### config.mk
export PLATFORM = asap7
export DESIGN_NAME = pll_reset_sequencer
export DESIGN_NICKNAME = d
export VERILOG_FILES = /design/src/rtl/pll_reset_sequencer.sv
export SDC_FILE = /design/constraint.sdc
export NUM_CORES = 1
export LEC_CHECK = 0
export ABC_AREA = 1
export BUFFER_PORTS_ARGS = -buffer_cell BUFx2_ASAP7_75t_R
export CORE_MARGIN = 1.5
export CORE_UTILIZATION = 60
export CORNER = WC
export CTS_BUF_LIST = BUFx4_ASAP7_75t_R
export CTS_CLUSTER_DIAMETER = 50
export CTS_CLUSTER_SIZE = 12
export DETAILED_ROUTE_END_ITERATION = 6
export GPL_TIMING_DRIVEN = 0
export PLACE_DENSITY = 0.83
export SYNTH_ARGS = -nofsm -noshare
export SYNTH_HDL_FRONTEND = slang
export SYNTH_SLANG_ARGS = --single-unit
### constraint.sdc
# times in ps, capacitances in fF
create_clock -name clk_i -period 582 [get_ports clk_i]
set_clock_uncertainty 20 [all_clocks]
set_input_delay 0 -clock clk_i [delete_from_list [all_inputs] [get_ports clk_i]]
set_output_delay 0 -clock clk_i [all_outputs]
set_load 1 [all_outputs]
### src/rtl/pll_reset_sequencer.sv
// rtl/pll_reset_sequencer.sv - PLL powerdown / lock-filter / staged domain reset sequencer
//
// Sequences the clock/reset subsystem from the free-running oscillator clock:
// IDLE -> PD (PLLs powered down) -> WAIT_LOCK (filtered lock) -> RELEASE
// (domain resets released one by one, index 0 first) -> RUN.
// Lock loss in RELEASE/RUN re-asserts every domain reset, bumps a saturating
// event counter and re-runs from PD. Loss of the external reset request
// returns to IDLE from any state and wins over a simultaneous lock loss.
//
// Optional feature macro: RSTSEQ_LOCK_TIMEOUT_EN
//   defined   - WAIT_LOCK retries through PD after LOCK_TIMEOUT cycles without lock
//   undefined - WAIT_LOCK waits indefinitely, LOCK_TIMEOUT is not used by the logic
//
// Ports:
//   clk_i              oscillator clock
//   rst_i              asynchronous active-high reset
//   ext_rst_n_i        external reset request, active-low, async (2-FF synchronised)
//   init_done_i        device init complete, async (2-FF synchronised)
//   pll_lock_i         per-PLL lock flags, async (2-FF synchronised per bit)
//   pll_powerdown_n_o  PLL powerdown, active-low, all bits identical
//   domain_reset_n_o   per-domain reset requests, active-low
//   ready_o            high only in RUN
//   state_o            IDLE=0 PD=1 WAIT_LOCK=2 RELEASE=3 RUN=4
//   lock_loss_cnt_o    saturating lock-loss event count
module pll_reset_sequencer #(
    parameter int N_PLL        = 2,
    parameter int N_DOM        = 3,
    parameter int PD_CYCLES    = 16,
    parameter int LOCK_FILTER  = 64,
    parameter int STAGE_DLY    = 32,
    parameter int LOCK_TIMEOUT = 65536
) (
    input  logic             clk_i,
    input  logic             rst_i,
    input  logic             ext_rst_n_i,
    input  logic             init_done_i,
    input  logic [N_PLL-1:0] pll_lock_i,
    output logic [N_PLL-1:0] pll_powerdown_n_o,
    output logic [N_DOM-1:0] domain_reset_n_o,
    output logic             ready_o,
    output logic [2:0]       state_o,
    output logic [7:0]       lock_loss_cnt_o
);

    localparam logic [2:0] S_IDLE    = 3'd0;
    localparam logic [2:0] S_PD      = 3'd1;
    localparam logic [2:0] S_WAIT    = 3'd2;
    localparam logic [2:0] S_RELEASE = 3'd3;
    localparam logic [2:0] S_RUN     = 3'd4;

    // One counter serves PD dwell, lock filter and release stage spacing,
    // since only one of them is active in any state.
    localparam int CNT_MAX_A = (PD_CYCLES > LOCK_FILTER) ? PD_CYCLES : LOCK_FILTER;
    localparam int CNT_MAX   = (CNT_MAX_A > STAGE_DLY) ? CNT_MAX_A : STAGE_DLY;
    localparam int CNT_W     = $clog2(CNT_MAX + 1);

    localparam logic [CNT_W-1:0] PD_LAST    = CNT_W'(PD_CYCLES - 1);
    localparam logic [CNT_W-1:0] FILT_LAST  = CNT_W'(LOCK_FILTER - 1);
    localparam logic [CNT_W-1:0] STAGE_LAST = CNT_W'(STAGE_DLY - 1);
    localparam logic [N_DOM-1:0] DOM_ONE    = N_DOM'(1);

    generate
        if (N_PLL < 1 || N_DOM < 1 || PD_CYCLES < 1 || LOCK_FILTER < 1 ||
            STAGE_DLY < 1 || LOCK_TIMEOUT < 1) begin : g_bad_params
            $error("pll_reset_sequencer: illegal parameter value");
        end
    endgenerate

    // Input synchronisers
    logic             ext_s1_q, ext_s2_q;
    logic             init_s1_q, init_s2_q;
    logic [N_PLL-1:0] lock_s1_q, lock_s2_q;

    logic ext_ok, init_ok, lock_all;
    assign ext_ok   = ext_s2_q;
    assign init_ok  = init_s2_q;
    assign lock_all = &lock_s2_q;

    // FSM and datapath state
    logic [2:0]       state_q, state_d;
    logic [CNT_W-1:0] cnt_q, cnt_d;
    logic [N_DOM-1:0] dom_q, dom_d;
    logic [7:0]       loss_q, loss_d;
    logic             pd_n_q, pd_n_d;
    logic             ready_q, ready_d;
    logic             lock_lost;
    logic             timeout_hit;

`ifdef RSTSEQ_LOCK_TIMEOUT_EN
    localparam int TO_W = $clog2(LOCK_TIMEOUT + 1);
    localparam logic [TO_W-1:0] TO_LAST = TO_W'(LOCK_TIMEOUT - 1);

    logic [TO_W-1:0] dwell_q, dwell_d;

    // Dwell restarts from zero on every entry into WAIT_LOCK.
    assign dwell_d     = (state_q == S_WAIT && state_d == S_WAIT) ? dwell_q + TO_W'(1) : '0;
    assign timeout_hit = (dwell_q == TO_LAST);

    always_ff @(posedge clk_i or posedge rst_i) begin
        if (rst_i) begin
            dwell_q <= '0;
        end else begin
            dwell_q <= dwell_d;
        end
    end
`else
    assign timeout_hit = 1'b0;
`endif

    always_comb begin
        state_d   = state_q;
        cnt_d     = cnt_q;
        dom_d     = dom_q;
        loss_d    = loss_q;
        lock_lost = 1'b0;

        case (state_q)
            S_IDLE: begin
                if (ext_ok && init_ok) begin
                    state_d = S_PD;
                    cnt_d   = '0;
                end
            end
            S_PD: begin
                if (!ext_ok) begin
                    state_d = S_IDLE;
                end else if (cnt_q == PD_LAST) begin
                    state_d = S_WAIT;
                    cnt_d   = '0;
                end else begin
                    cnt_d = cnt_q + CNT_W'(1);
                end
            end
            S_WAIT: begin
                if (!ext_ok) begin
                    state_d = S_IDLE;
                end else if (lock_all && cnt_q == FILT_LAST) begin
                    // Bit 0 is released on the first RELEASE cycle.
                    state_d = S_RELEASE;
                    cnt_d   = '0;
                    dom_d   = DOM_ONE;
                end else if (timeout_hit) begin
                    state_d = S_PD;
                    cnt_d   = '0;
                end else if (lock_all) begin
                    cnt_d = cnt_q + CNT_W'(1);
                end else begin
                    cnt_d = '0;
                end
            end
            S_RELEASE: begin
                if (!ext_ok) begin
                    state_d = S_IDLE;
                end else if (!lock_all) begin
                    lock_lost = 1'b1;
                end else if (&dom_q) begin
                    state_d = S_RUN;
                end else if (cnt_q == STAGE_LAST) begin
                    dom_d = (dom_q << 1) | DOM_ONE;
                    cnt_d = '0;
                end else begin
                    cnt_d = cnt_q + CNT_W'(1);
                end
            end
            S_RUN: begin
                if (!ext_ok) begin
                    state_d = S_IDLE;
                end else if (!lock_all) begin
                    lock_lost = 1'b1;
                end
            end
            default: begin
                state_d = S_IDLE;
            end
        endcase

        if (lock_lost) begin
            state_d = S_PD;
            cnt_d   = '0;
            if (loss_q != 8'hFF) begin
                loss_d = loss_q + 8'd1;
            end
        end

        if (state_d == S_IDLE) begin
            cnt_d = '0;
        end

        // Domains may only be out of reset in RELEASE and RUN.
        if (state_d != S_RELEASE && state_d != S_RUN) begin
            dom_d = '0;
        end
    end

    // Outputs are decoded from the next state so they line up with state_o.
    assign pd_n_d  = (state_d == S_WAIT) || (state_d == S_RELEASE) || (state_d == S_RUN);
    assign ready_d = (state_d == S_RUN);

    always_ff @(posedge clk_i or posedge rst_i) begin
        if (rst_i) begin
            ext_s1_q  <= 1'b0;
            ext_s2_q  <= 1'b0;
            init_s1_q <= 1'b0;
            init_s2_q <= 1'b0;
            lock_s1_q <= '0;
            lock_s2_q <= '0;
            state_q   <= S_IDLE;
            cnt_q     <= '0;
            dom_q     <= '0;
            loss_q    <= 8'd0;
            pd_n_q    <= 1'b0;
            ready_q   <= 1'b0;
        end else begin
            ext_s1_q  <= ext_rst_n_i;
            ext_s2_q  <= ext_s1_q;
            init_s1_q <= init_done_i;
            init_s2_q <= init_s1_q;
            lock_s1_q <= pll_lock_i;
            lock_s2_q <= lock_s1_q;
            state_q   <= state_d;
            cnt_q     <= cnt_d;
            dom_q     <= dom_d;
            loss_q    <= loss_d;
            pd_n_q    <= pd_n_d;
            ready_q   <= ready_d;
        end
    end

    assign pll_powerdown_n_o = {N_PLL{pd_n_q}};
    assign domain_reset_n_o  = dom_q;
    assign ready_o           = ready_q;
    assign state_o           = state_q;
    assign lock_loss_cnt_o   = loss_q;

endmodule

### Word-level counts from Yosys, hierarchy flattened

Cells that the tools add are included.

* register bits after elaboration: 31
* bits of input ports: 6
* output and inout bits: 17
* logic and storage cells: 89

* $add $sub $neg: 2
* equal/unequal tests: 25
* mux-type cells: 35
* reductions and logical operators: 15

Operators with widths (count)
* $mux W7: 12
* $mux W3: 17
* $pmux W7 S4: 1
* $ne A4 B4 Y1 const B: 6
* $ne A3 B3 Y1 const B: 7
* $pmux W3 S5: 1
* $reduce_and A7 Y1: 2
* $eq A3 B2 Y1 const B: 4
* $add A8 B1 Y8 const B: 1
* $ne A8 B8 Y1 const B: 1
* $add A7 B1 Y7 const B: 1
* $eq A7 B4 Y1 const B: 1
* $eq A7 B5 Y1 const B: 1
* $eq A7 B6 Y1 const B: 1
* $eq A3 B3 Y1 const B: 2
* $logic_not A3 Y1: 2
* $pmux W3 S2: 1
* $reduce_bool A6 Y1: 1
* $reduce_and A2 Y1: 2
* $eq A3 B1 Y1 const B: 1
* $logic_and A1 B1 Y1: 3
* $mux W1: 3
* $ne A3 B2 Y1 const B: 1
* $reduce_and A3 Y1: 1
* 3 further kinds: 4

### Logic depth before layout (Yosys ltp)

Gate-level depths: netlist of run 1.

* word-level depth: 10
* mapped depth: 11
* gate-level depth less buffers: 10

### Worst setup path before layout of run 1

No wires, ideal clock.

* path type: register to register
* start: register, netlist name ready_o
* end: register loss_q[0], in the netlist lock_loss_cnt_o[0]
* setup time: 34.7 ps
* data arrival time: 414.2 ps
* data required time: 527.3 ps
* setup slack: 113.2 ps
* stages on the path, launching flop included: 8
* path buffers: 1
* period minus slack after synthesis: 468.8 ps
* cell sequence: DFFASRHQNx1 > INVx2 > AND3x1 > OAI21x1 > NOR2x1 > OAI21x1 > BUFx6f > XOR2x2

RTL lines
* end signal: assignment: RTL line 223 `loss_q <= loss_d;`
* end: declaration: RTL line 83 `logic [7:0] loss_q, loss_d;`

==> flow_summary.ini, run 1 <==
[finish]
syn_to_final_growth_pct = 23.72
stdcell_area_um2 = 34.83
drive_above_1_share_pct = 31.47
stdcell_count = 334
layout_common_cells = 46 x BUFx2, 36 x NOR2x1, 30 x DFFASRHQNx1, 30 x TIEHIx1, 26 x INVx1
final_common_cell = BUFx2
nets = 291
n_antenna_cell = 0

[sta]
hold_viol_final = 0
period_minus_slack_ps = 504.6
rsz0062_at_grt = false
setup_ws_ps = 77.38
fin_crit_sh_pct = 86.70
relSlewSlack_pct = 68.89
tightestPinTransition_ps = 99.56
maxSlewViolCount = 0
maxClockFrequency_mhz = 1982
setup_viol = 0
tns_ps = 0

[power]
pwr-share-clk_pct = 43.5
p_sw_uw = 22.62
total_power_uw = 72.12
p_seq_share_pct = 42.1
p_int_uw = 49.10
pwr-share-comb_pct = 14.4
p_per_area_nw_per_um2 = 2071
sw_frac_of_total_pct = 31.37
p_leak_uw = 0.3976
peakVddDrop_v = 0.0009556

[setup_path]
worst-path-max-fanout = 10
r2r_cells = 7
crit_path_start_kind = flip-flop
cp_data_required_time_ps = 610
rr_endpoint = lock_loss_cnt_o[0]$_DFFE_PP0P_
r2r_slack_ps = 77
critPathCaptureType = flip-flop
timing.rr.start = ready_o$_DFF_PP0_
crit_type = flip-flop to flip-flop
critPathArrivalTime_ps = 533

[clock_tree]
cts-hold-fix-buffers = 20
cts_tree = done
cts-root-buf = BUFx4
cts_resized = 0
clkTransAtPathRegs_ps = 29
cts_setup_buffers = 0
clk_latency_ps = 78
cts_num_sinks = 30
cts_made_buffers = 5
htreeDepth = 2
clockBufferDepth = 2

[hold_path]
min_to = lock_s1_q[1]$_DFF_PP0_
hp-start = pll_lock_i[1]
hold_class = input port to flip-flop
min_path_cells = 5

[run]
cap_violations = 0

[route]
vias = 1954
drtAntennaViolNets = 0
viasPerCell = 5.850
drt-initial-drc-count = 30
wl_per_cell_um = 1.506
wl_m2_um = 166
wirelength_um = 503
dr_wl_m3_um = 274
routed-wl-m4_um = 49
drc = 0
firstDrtPassIters = 3

[place]
gp_congestion = 0.5223
dp_cells = 306
portBuffers = 22
placed_area_um2 = 32.64
place.detailed.hpwl_um = 368.2
dp_slack_ps = 80.58

[floorplanning]
dieWidth_um = 9.850
initial_core_util_pct = 63.86
rows = 24
die-height_um = 9.850
die_area_um2 = 97.02
fp.coreArea_um2 = 44.09
io-pin-count = 23

[yosys]
ys_seq_elements = 30
ys.flop_type = DFFASRHQNx1
yosysSeqAreaShare_pct = 40.39
synth_cell_types = 30
yosysWarnings = 1
netlist_instances = 206
syn_area_um2 = 28.15
postSynthAreaPerCell_um2 = 0.1367
async_flop_share_pct = 100.0

[grt]
grt_pass1_wl_um = 853
overflow = 0
grt_pass1_vias = 1878
track_usage_pct = 6.778
grt_max_degree = 17

[status]
status = complete, no violations
==> routing by layer <==
layer | share of wire [%] | global-route usage (%)
M4 | 9.7 | 2.605
M7 | 0 | 0
M5 | 2.4 | 1.797
M3 | 54 | 14.80
M6 | 0 | 0
M2 | 33 | 13.48
==> through the flow <==
stage	hold slack, ps	utilization, %
2_1_floorplan	-38.86	-
3_3_place_gp	-13.28	73.55
3_5_place_dp	-13.03	74.04
4_1_cts	5.229	79.00
5_1_grt	4.974	79.00
6_report	8.645	79.00
==> cells in the mapped netlist (2+ instances only) <==
cell type    instances  area share [%]
INVx2                4            0.83
INVx1               27             4.2
NOR2x2               3             1.6
BUFx12f              2             1.9
OA21x2               3             1.1
AO21x1               6             1.9
OR3x1                5             1.6
AOI21x1              9             3.7
NOR2x1              36              11
AND2x2               7             2.2
AND3x1               3            0.93
OAI21x1             18             7.5
BUFx2                4             1.0
NAND2x1             25             7.8
XOR2x2               8             4.6
NOR3x1               3             1.7
DFFASRHQNx1         30              40
==> worst max-delay path by stage <==
stage                 startpoint                              to  depth (start not counted)
2_1_floorplan  ready_o$_DFF_PP0_  lock_loss_cnt_o[0]$_DFFE_PP0P_                          7
3_3_place_gp   ready_o$_DFF_PP0_  lock_loss_cnt_o[0]$_DFFE_PP0P_                          7
3_5_place_dp   ready_o$_DFF_PP0_  lock_loss_cnt_o[0]$_DFFE_PP0P_                          7
4_1_cts        ready_o$_DFF_PP0_  lock_loss_cnt_o[0]$_DFFE_PP0P_                          7
5_1_grt        ready_o$_DFF_PP0_  lock_loss_cnt_o[0]$_DFFE_PP0P_                          7
6_report       ready_o$_DFF_PP0_  lock_loss_cnt_o[0]$_DFFE_PP0P_                          7
==> layout make-up <==
class                      instances  area (um2)
multi-input combinational        134       13.91
sequential                        30       11.37
fill                             229       9.258
timing repair buffer              43       3.266
inverter                          33       1.764
tap                               48       1.400
tie                               30       1.312
buffer                             8       1.079
clock buffer                       6      0.6124
clock inverter                     2      0.1166
==> sequential cells by signal, summed over array words and instances (netlist names) <==
signal	flops
init_s1_q	1
cnt_q	7
ready_o	1
init_ok	1
pd_n_q	1
ext_s1_q	1
state_o	2
lock_loss_cnt_o	8
domain_reset_n_o	3
lock_s1_q	2
lock_s2_q	2
ext_ok	1
==> logic make-up after synthesis <==
group,synth area share [%]
other cells,0.1554
buf+inv,10.05
xor+xnor,5.748
simple gates,29.00
flops,40.39
compound gates,14.66
==> power by group through the flow <==
stage               clock network, uW  logic (uW)  registers, uW
finish                           31.4        10.4           30.4
global route                     33.4        11.0           30.4
CTS                              31.3        10.2           30.4
detailed placement                  0        8.45           31.1
global placement                    0        8.00           31.1
floorplan                           0        6.86           31.1
==> worst max-delay path, stage by stage, from the launching register on <==
cell and delay, ps:
DFFASRHQNx1 125, INVx2 47, AND3x1 55, OAI21x1 31
NOR2x1 53, OAI21x1 46, BUFx6f 45, XOR2x2 51
No activity file was read; power rests on OpenSTA's default activity.
==> run 2: changes to the inputs <==
--- a/config.mk
+++ b/config.mk
@@ -5,7 +5,6 @@
 export SDC_FILE = /design/constraint.sdc
 export NUM_CORES = 1
 export LEC_CHECK = 0
-export ABC_AREA = 1
 export BUFFER_PORTS_ARGS = -buffer_cell BUFx2_ASAP7_75t_R
 export CORE_MARGIN = 1.5
 export CORE_UTILIZATION = 60
@@ -16,6 +15,7 @@
 export DETAILED_ROUTE_END_ITERATION = 6
 export GPL_TIMING_DRIVEN = 0
 export PLACE_DENSITY = 0.83
+export RECOVER_POWER = 100
 export SYNTH_ARGS = -nofsm -noshare
 export SYNTH_HDL_FRONTEND = slang
 export SYNTH_SLANG_ARGS = --single-unit
==> run 2 against run 1 <==
Core utilization is 0.92 points lower. Worst setup slack worse by 45 ps. Combinational power down 21%. Clock power decreased by 8.0%. Sequential power barely moved. Final cell count decreased by 11%. Fmax is 8.2% lower. Worst hold slack lost 0.38 ps. Largest cell class is now flip-flops and latches. Highest routed layer unchanged.
==> flow_summary.ini, run 2 <==
[status]
status = complete, no violations

[setup_path]
worst-path-max-fanout = 10
crit_type = flip-flop to flip-flop
crit_path_start_kind = flip-flop
cp_data_required_time_ps = 637
r2r_slack_ps = 32
critPathArrivalTime_ps = 605
critPathCaptureType = flip-flop

[yosys]
yosysSeqAreaShare_pct = 45.32
synth_area_leaders = DFFASRHQNx1 45%, XNOR2x2 4.5%, INVx1 4.4%, AND2x2 3.8%, OR3x1 3.8%
async_flop_share_pct = 100.0
synth_fa_ha_area_share_pct = 0
yosysWarnings = 1
postSynthAreaPerCell_um2 = 0.1459
ys.flop_type = DFFASRHQNx1
synth.most_common_cell = DFFASRHQNx1
yosys-top-cells-count = 30 x DFFASRHQNx1, 25 x INVx1, 11 x AND2x2, 11 x OR3x1
post-synth-top-area-fraction_pct = 45.32
ys_seq_elements = 30
synth_comb_area_leader = simple AND/OR/NAND/NOR gates
netlist_instances = 172
synthXorXnorAreaFrac_pct = 5.113
syn_area_um2 = 25.09
synthSimpleGateAreaFrac_pct = 22.95
synth_area_leader_cell = DFFASRHQNx1
synth_cell_types = 36
synth_compound_area_share_pct = 16.56

[floorplanning]
fp.coreArea_um2 = 39.91
die_area_um2 = 89.61
rows = 23
die-height_um = 9.466
initial_core_util_pct = 62.88
io-pin-count = 23
dieWidth_um = 9.466

[power]
p_sw_uw = 20.80
p_seq_share_pct = 45.0
p_leak_uw = 0.3539
peakVddDrop_v = 0.001005
sw_frac_of_total_pct = 30.84
pwr-share-clk_pct = 42.8
p_per_area_nw_per_um2 = 2165
p_int_uw = 46.30
pwr-share-comb_pct = 12.2

[sta]
hold_viol_final = 0
maxClockFrequency_mhz = 1819
maxSlewViolCount = 0
rsz0062_at_grt = false
setup_viol = 0
tns_ps = 0
fin_crit_sh_pct = 94.46
relSlewSlack_pct = 60.75
tightestPinTransition_ps = 125.6
setup_ws_ps = 32.24
period_minus_slack_ps = 549.8
hold_ws_ps = 8.260

[place]
gp_congestion = 0.4992
dp_slack_ps = 52.61
portBuffers = 22
place.detailed.hpwl_um = 352.5
dp_cells = 270

[hold_path]
hold_class = input port to flip-flop

[route]
viasPerCell = 6.310
drt-initial-drc-count = 23
firstDrtPassIters = 4
routed-wl-m4_um = 42
wl_per_cell_um = 1.566
wirelength_um = 465
drtAntennaViolNets = 0
vias = 1874
dr_wl_m3_um = 259
wl_m2_um = 155
drc = 0

[clock_tree]
clockBufferDepth = 2
cts-root-buf = BUFx4
cts_tree = done
htreeDepth = 2
cts_setup_buffers = 0
cts_num_sinks = 30
cts_made_buffers = 5
clk_latency_ps = 77
clkTransAtPathRegs_ps = 29

[finish]
fillers = 198
syn_to_final_growth_pct = 24.17
layout_common_cells = 54 x BUFx2, 30 x DFFASRHQNx1, 30 x TIEHIx1, 26 x INVx1, 12 x AND2x2
stdcell_count = 297
n_antenna_cell = 0
nets = 257
drive_above_1_share_pct = 40.64
largest_reg_flops = 8
final_common_cell = BUFx2

[grt]
track_usage_pct = 6.559
grt_pass1_wl_um = 759
grt_max_degree = 19
overflow = 0
grt_pass1_vias = 1737

[run]
cap_violations = 0
## run 2: cell families (layout without fill, tap and decap cells)
group	Yosys count	in the layout
buffers and inverters	40	90
XOR/XNOR	8	8
AND/OR/NAND/NOR	61	61
AO/OA/AOI/OAI	32	32
flip-flops	30	30
other	1	30
## run 2: path summary, 6_finish.rpt
check                                      from                      to  cells after the start
setup / recovery           cnt_q[0]$_DFFE_PP0P_    cnt_q[3]$_DFFE_PP0P_                      7
hold / removal                    pll_lock_i[0]  lock_s1_q[0]$_DFF_PP0_                      5
setup reg to reg           cnt_q[0]$_DFFE_PP0P_    cnt_q[3]$_DFFE_PP0P_                      7
hold reg to reg             init_s1_q$_DFF_PP0_       init_ok$_DFF_PP0_                      1
max in group asynchronous                 rst_i    state_o[1]$_DFF_PP0_                      6
min in group asynchronous                 rst_i  lock_s1_q[0]$_DFF_PP0_                      6
## run 2: power groups by stage
| stage | registers (uW) | clock network (uW) | logic, uW |
|---|---|---|---|
| after CTS | 30.4 | 28.9 | 8.45 |
| final | 30.4 | 28.9 | 8.21 |
| after global placement | 31.2 | 0 | 6.17 |
| after global routing | 30.4 | 30.3 | 8.71 |
| after floorplan | 31.1 | 0 | 5.15 |
| after detailed placement | 31.2 | 0 | 6.71 |
## run 2: through the flow
step | utilization (%) | area [um2] | total power, uW
after floorplan | - | 26.36 | 36.28
after detailed placement | 74.06 | 29.55 | 37.87
after global routing | 78.08 | 31.16 | 69.43
after CTS | 79.32 | 31.65 | 67.78
final | 78.08 | 31.16 | 67.45
after global placement | 73.44 | 29.31 | 37.32
## run 2: per-layer routing
metal / GRT usage (%) / vias to the layer above / share of wire, %
M2: 12.85 / 1035 / 33
M7: 0 / - / 0
M4: 1.975 / 16 / 9.0
M5: 1.381 / 0 / 1.7
M3: 15.27 / 120 / 56
M6: 0 / 0 / 0
M1: - / 703 / -
## run 2: layout make-up
class / instances / area (um2) / share of cell area [%]
buffer: 12 / 0.9477 / 3.042
clock buffer: 5 / 0.5103 / 1.638
clock inverter: 2 / 0.1312 / 0.4212
inverter: 28 / 1.268 / 4.071
multi-input combinational: 101 / 11.14 / 35.75
sequential: 30 / 11.37 / 36.50
tap: 46 / 1.341 / 4.305
tie: 30 / 1.312 / 4.212
timing repair buffer: 43 / 3.135 / 10.06
## run 2: timing repair
item                      in CTS  in global routing
hold endpoints to repair      34                  0
hold buffers                  20                  0
resized for setup              0                  0
## run 2: critical path, cell delays in order, from the launching register on
cell,delay (ps)
DFFASRHQNx1,120
OR4x1,70
BUFx2,52
OR4x1,81
AO22x1,48
AO32x1,63
OA211x2,65
BUFx6f,27
==> run 3: changes to the inputs <==
--- a/config.mk
+++ b/config.mk
@@ -5,7 +5,7 @@
 export SDC_FILE = /design/constraint.sdc
 export NUM_CORES = 1
 export LEC_CHECK = 0
-export BUFFER_PORTS_ARGS = -buffer_cell BUFx2_ASAP7_75t_R
+export BUFFER_PORTS_ARGS = -buffer_cell BUFx4_ASAP7_75t_R
 export CORE_MARGIN = 1.5
 export CORE_UTILIZATION = 60
 export CORNER = WC
==> run 3 against run 2 <==
Register-to-register slack lost 4 ps. Worst hold slack gained 9.9 ps. Combinational power grew 4.8%. Critical path depth is the same. Clock-buffer cell count is the same. Clock power grew 3%. Fmax shrank 0.73%. Flip-flop and latch count is the same. Die area is the same. Critical endpoint unchanged. Largest cell class unchanged. Largest power group unchanged.
==> flow_summary.ini, run 3 (synthesized netlist as in run 2, its figures left out) <==
[grt]
grt_pass1_wl_um = 794
use_m3_pct = 15.73
grt_max_degree = 21
m4_usage_pct = 2.480
track_usage_pct = 6.987
m2_usage_pct = 13.44
grt-busiest-layer = M3
overflow = 0
grt_pass1_vias = 1745

[setup_path]
crit_chain = OR4x1 -> BUFx2 -> OR4x1 -> AO22x1 -> AO32x1 -> OA211x2 -> BUFx6f
worst-path-max-fanout = 10
crit_type = flip-flop to flip-flop
critPathArrivalTime_ps = 607
max_stage_delay_ps = 120
critPathCaptureType = flip-flop
path_delay_family = compound AO/OA/AOI/OAI gates
crit_path_start_kind = flip-flop
cpMostUsedCell = OR4x1
crit_cells = 7
path_buf_inv = 2
cp_data_required_time_ps = 635
r2r_slack_ps = 28
cp_slowest_cell = DFFASRHQNx1
r2r_cells = 7

[finish]
layout_common_cells = 32 x BUFx2, 30 x DFFASRHQNx1, 30 x TIEHIx1, 27 x BUFx4, 26 x INVx1
stdcell_count = 298
largest_reg_flops = 8
nets = 257
syn_to_final_growth_pct = 26.96
final_common_cell = BUFx2
drive_above_1_share_pct = 40.87
stdcell_area_um2 = 31.86
fillers = 191
final_util_pct = 79.83
n_antenna_cell = 0

[sta]
relSlewSlack_pct = 58.94
period_minus_slack_ps = 553.8
setup_ws_ps = 28.22
tightestPinTransition_ps = 131.4
hold_viol_final = 0
maxSlewViolCount = 0
tns_ps = 0
setup_viol = 0
rsz0062_at_grt = false
fin_crit_sh_pct = 95.15
maxClockFrequency_mhz = 1806

[clock_tree]
cts-hold-fix-buffers = 20
cts_tree = done
clk_latency_ps = 78
cts_made_buffers = 5
clkTransAtPathRegs_ps = 31
cts-root-buf = BUFx4
htreeDepth = 2
cts_num_sinks = 30
clockBufferDepth = 2
cts_setup_buffers = 0
cts_resized = 0

[place]
place.detailed.hpwl_um = 355.1
portBuffers = 22
placed_area_um2 = 30.20
dp_cells = 270
gp_congestion = 0.5102
dp_slack_ps = 50.03

[route]
drtAntennaViolNets = 0
wl_m2_um = 155
firstDrtPassIters = 6
wl_per_cell_um = 1.601
drc = 0
dr_wl_m3_um = 266
routed-wl-m4_um = 45
vias = 1814
wirelength_um = 477
viasPerCell = 6.087
drt-initial-drc-count = 27

[floorplanning]
dieWidth_um = 9.466
io-pin-count = 23
initial_core_util_pct = 62.88
fp.coreArea_um2 = 39.91
die-height_um = 9.466
rows = 23
die_area_um2 = 89.61

[power]
peakVddDrop_v = 0.001021
pwr-share-comb_pct = 12.5
p_leak_uw = 0.3901
p_sw_uw = 21.57
pwr-share-clk_pct = 43.4
sw_frac_of_total_pct = 31.29
p_per_area_nw_per_um2 = 2164
p_seq_share_pct = 44.1
p_int_uw = 46.97

[run]
cap_violations = 0

[hold_path]
hold_class = input port to flip-flop
min_path_cells = 5

[status]
status = complete, no violations
[run 3: cell count changes in the layout (fill, tap and decap cells not counted)]
cell,change
INVx2,+1
BUFx2,-22
BUFx4,+22
[run 3: layer usage]
metal	share of wire (%)	vias to the layer above
M7	0	-
M1	-	704
M4	9.4	18
M5	2.1	0
M6	0	0
M3	56	120
M2	32	972
[run 3: worst register-to-register path, stage delays in order (launching register included)]
cell	delay, ps
DFFASRHQNx1	120
OR4x1	71
BUFx2	52
OR4x1	82
AO22x1	48
AO32x1	64
OA211x2	66
BUFx6f	28
[run 3: worst paths after layout]
path / from / endpoint
worst max-delay path: cnt_q[0]$_DFFE_PP0P_ / cnt_q[3]$_DFFE_PP0P_
worst min-delay path: pll_lock_i[1] / lock_s1_q[1]$_DFF_PP0_
worst max register to register: cnt_q[0]$_DFFE_PP0P_ / cnt_q[3]$_DFFE_PP0P_
worst min register to register: ext_s1_q$_DFF_PP0_ / ext_ok$_DFF_PP0_
max in group asynchronous: rst_i / ready_o$_DFF_PP0_
min in group asynchronous: rst_i / lock_s1_q[1]$_DFF_PP0_
[run 3: metrics by stage]
step	hold WS, ps	total power (uW)
after floorplan	-38.86	36.28
after global placement	-1.507	37.68
after detailed placement	-1.388	38.22
after CTS	14.89	69.18
after global routing	14.85	71.12
final	18.17	68.93
[run 3: power groups by stage]
| stage | clock [uW] | combinational (uW) | sequential [uW] |
|---|---|---|---|
| 2_1_floorplan | 0 | 5.15 | 31.1 |
| 3_3_place_gp | 0 | 6.53 | 31.2 |
| 3_5_place_dp | 0 | 7.05 | 31.2 |
| 4_1_cts | 30.0 | 8.80 | 30.4 |
| 5_1_grt | 31.6 | 9.08 | 30.4 |
| 6_report | 29.9 | 8.60 | 30.4 |
[run 3: cell type report]
cell class                      instances  area [um2]  area share, %
Multi-Input combinational cell        101       11.14          34.97
Buffer                                 12      0.9477          2.975
Timing Repair Buffer                   43       3.776          11.85
Tap cell                               46       1.341          4.211
Clock inverter                          3      0.1895         0.5950
Clock buffer                            5      0.5103          1.602
Sequential cell                        30       11.37          35.70
Inverter                               28       1.268          3.982
Tie cell                               30       1.312          4.119
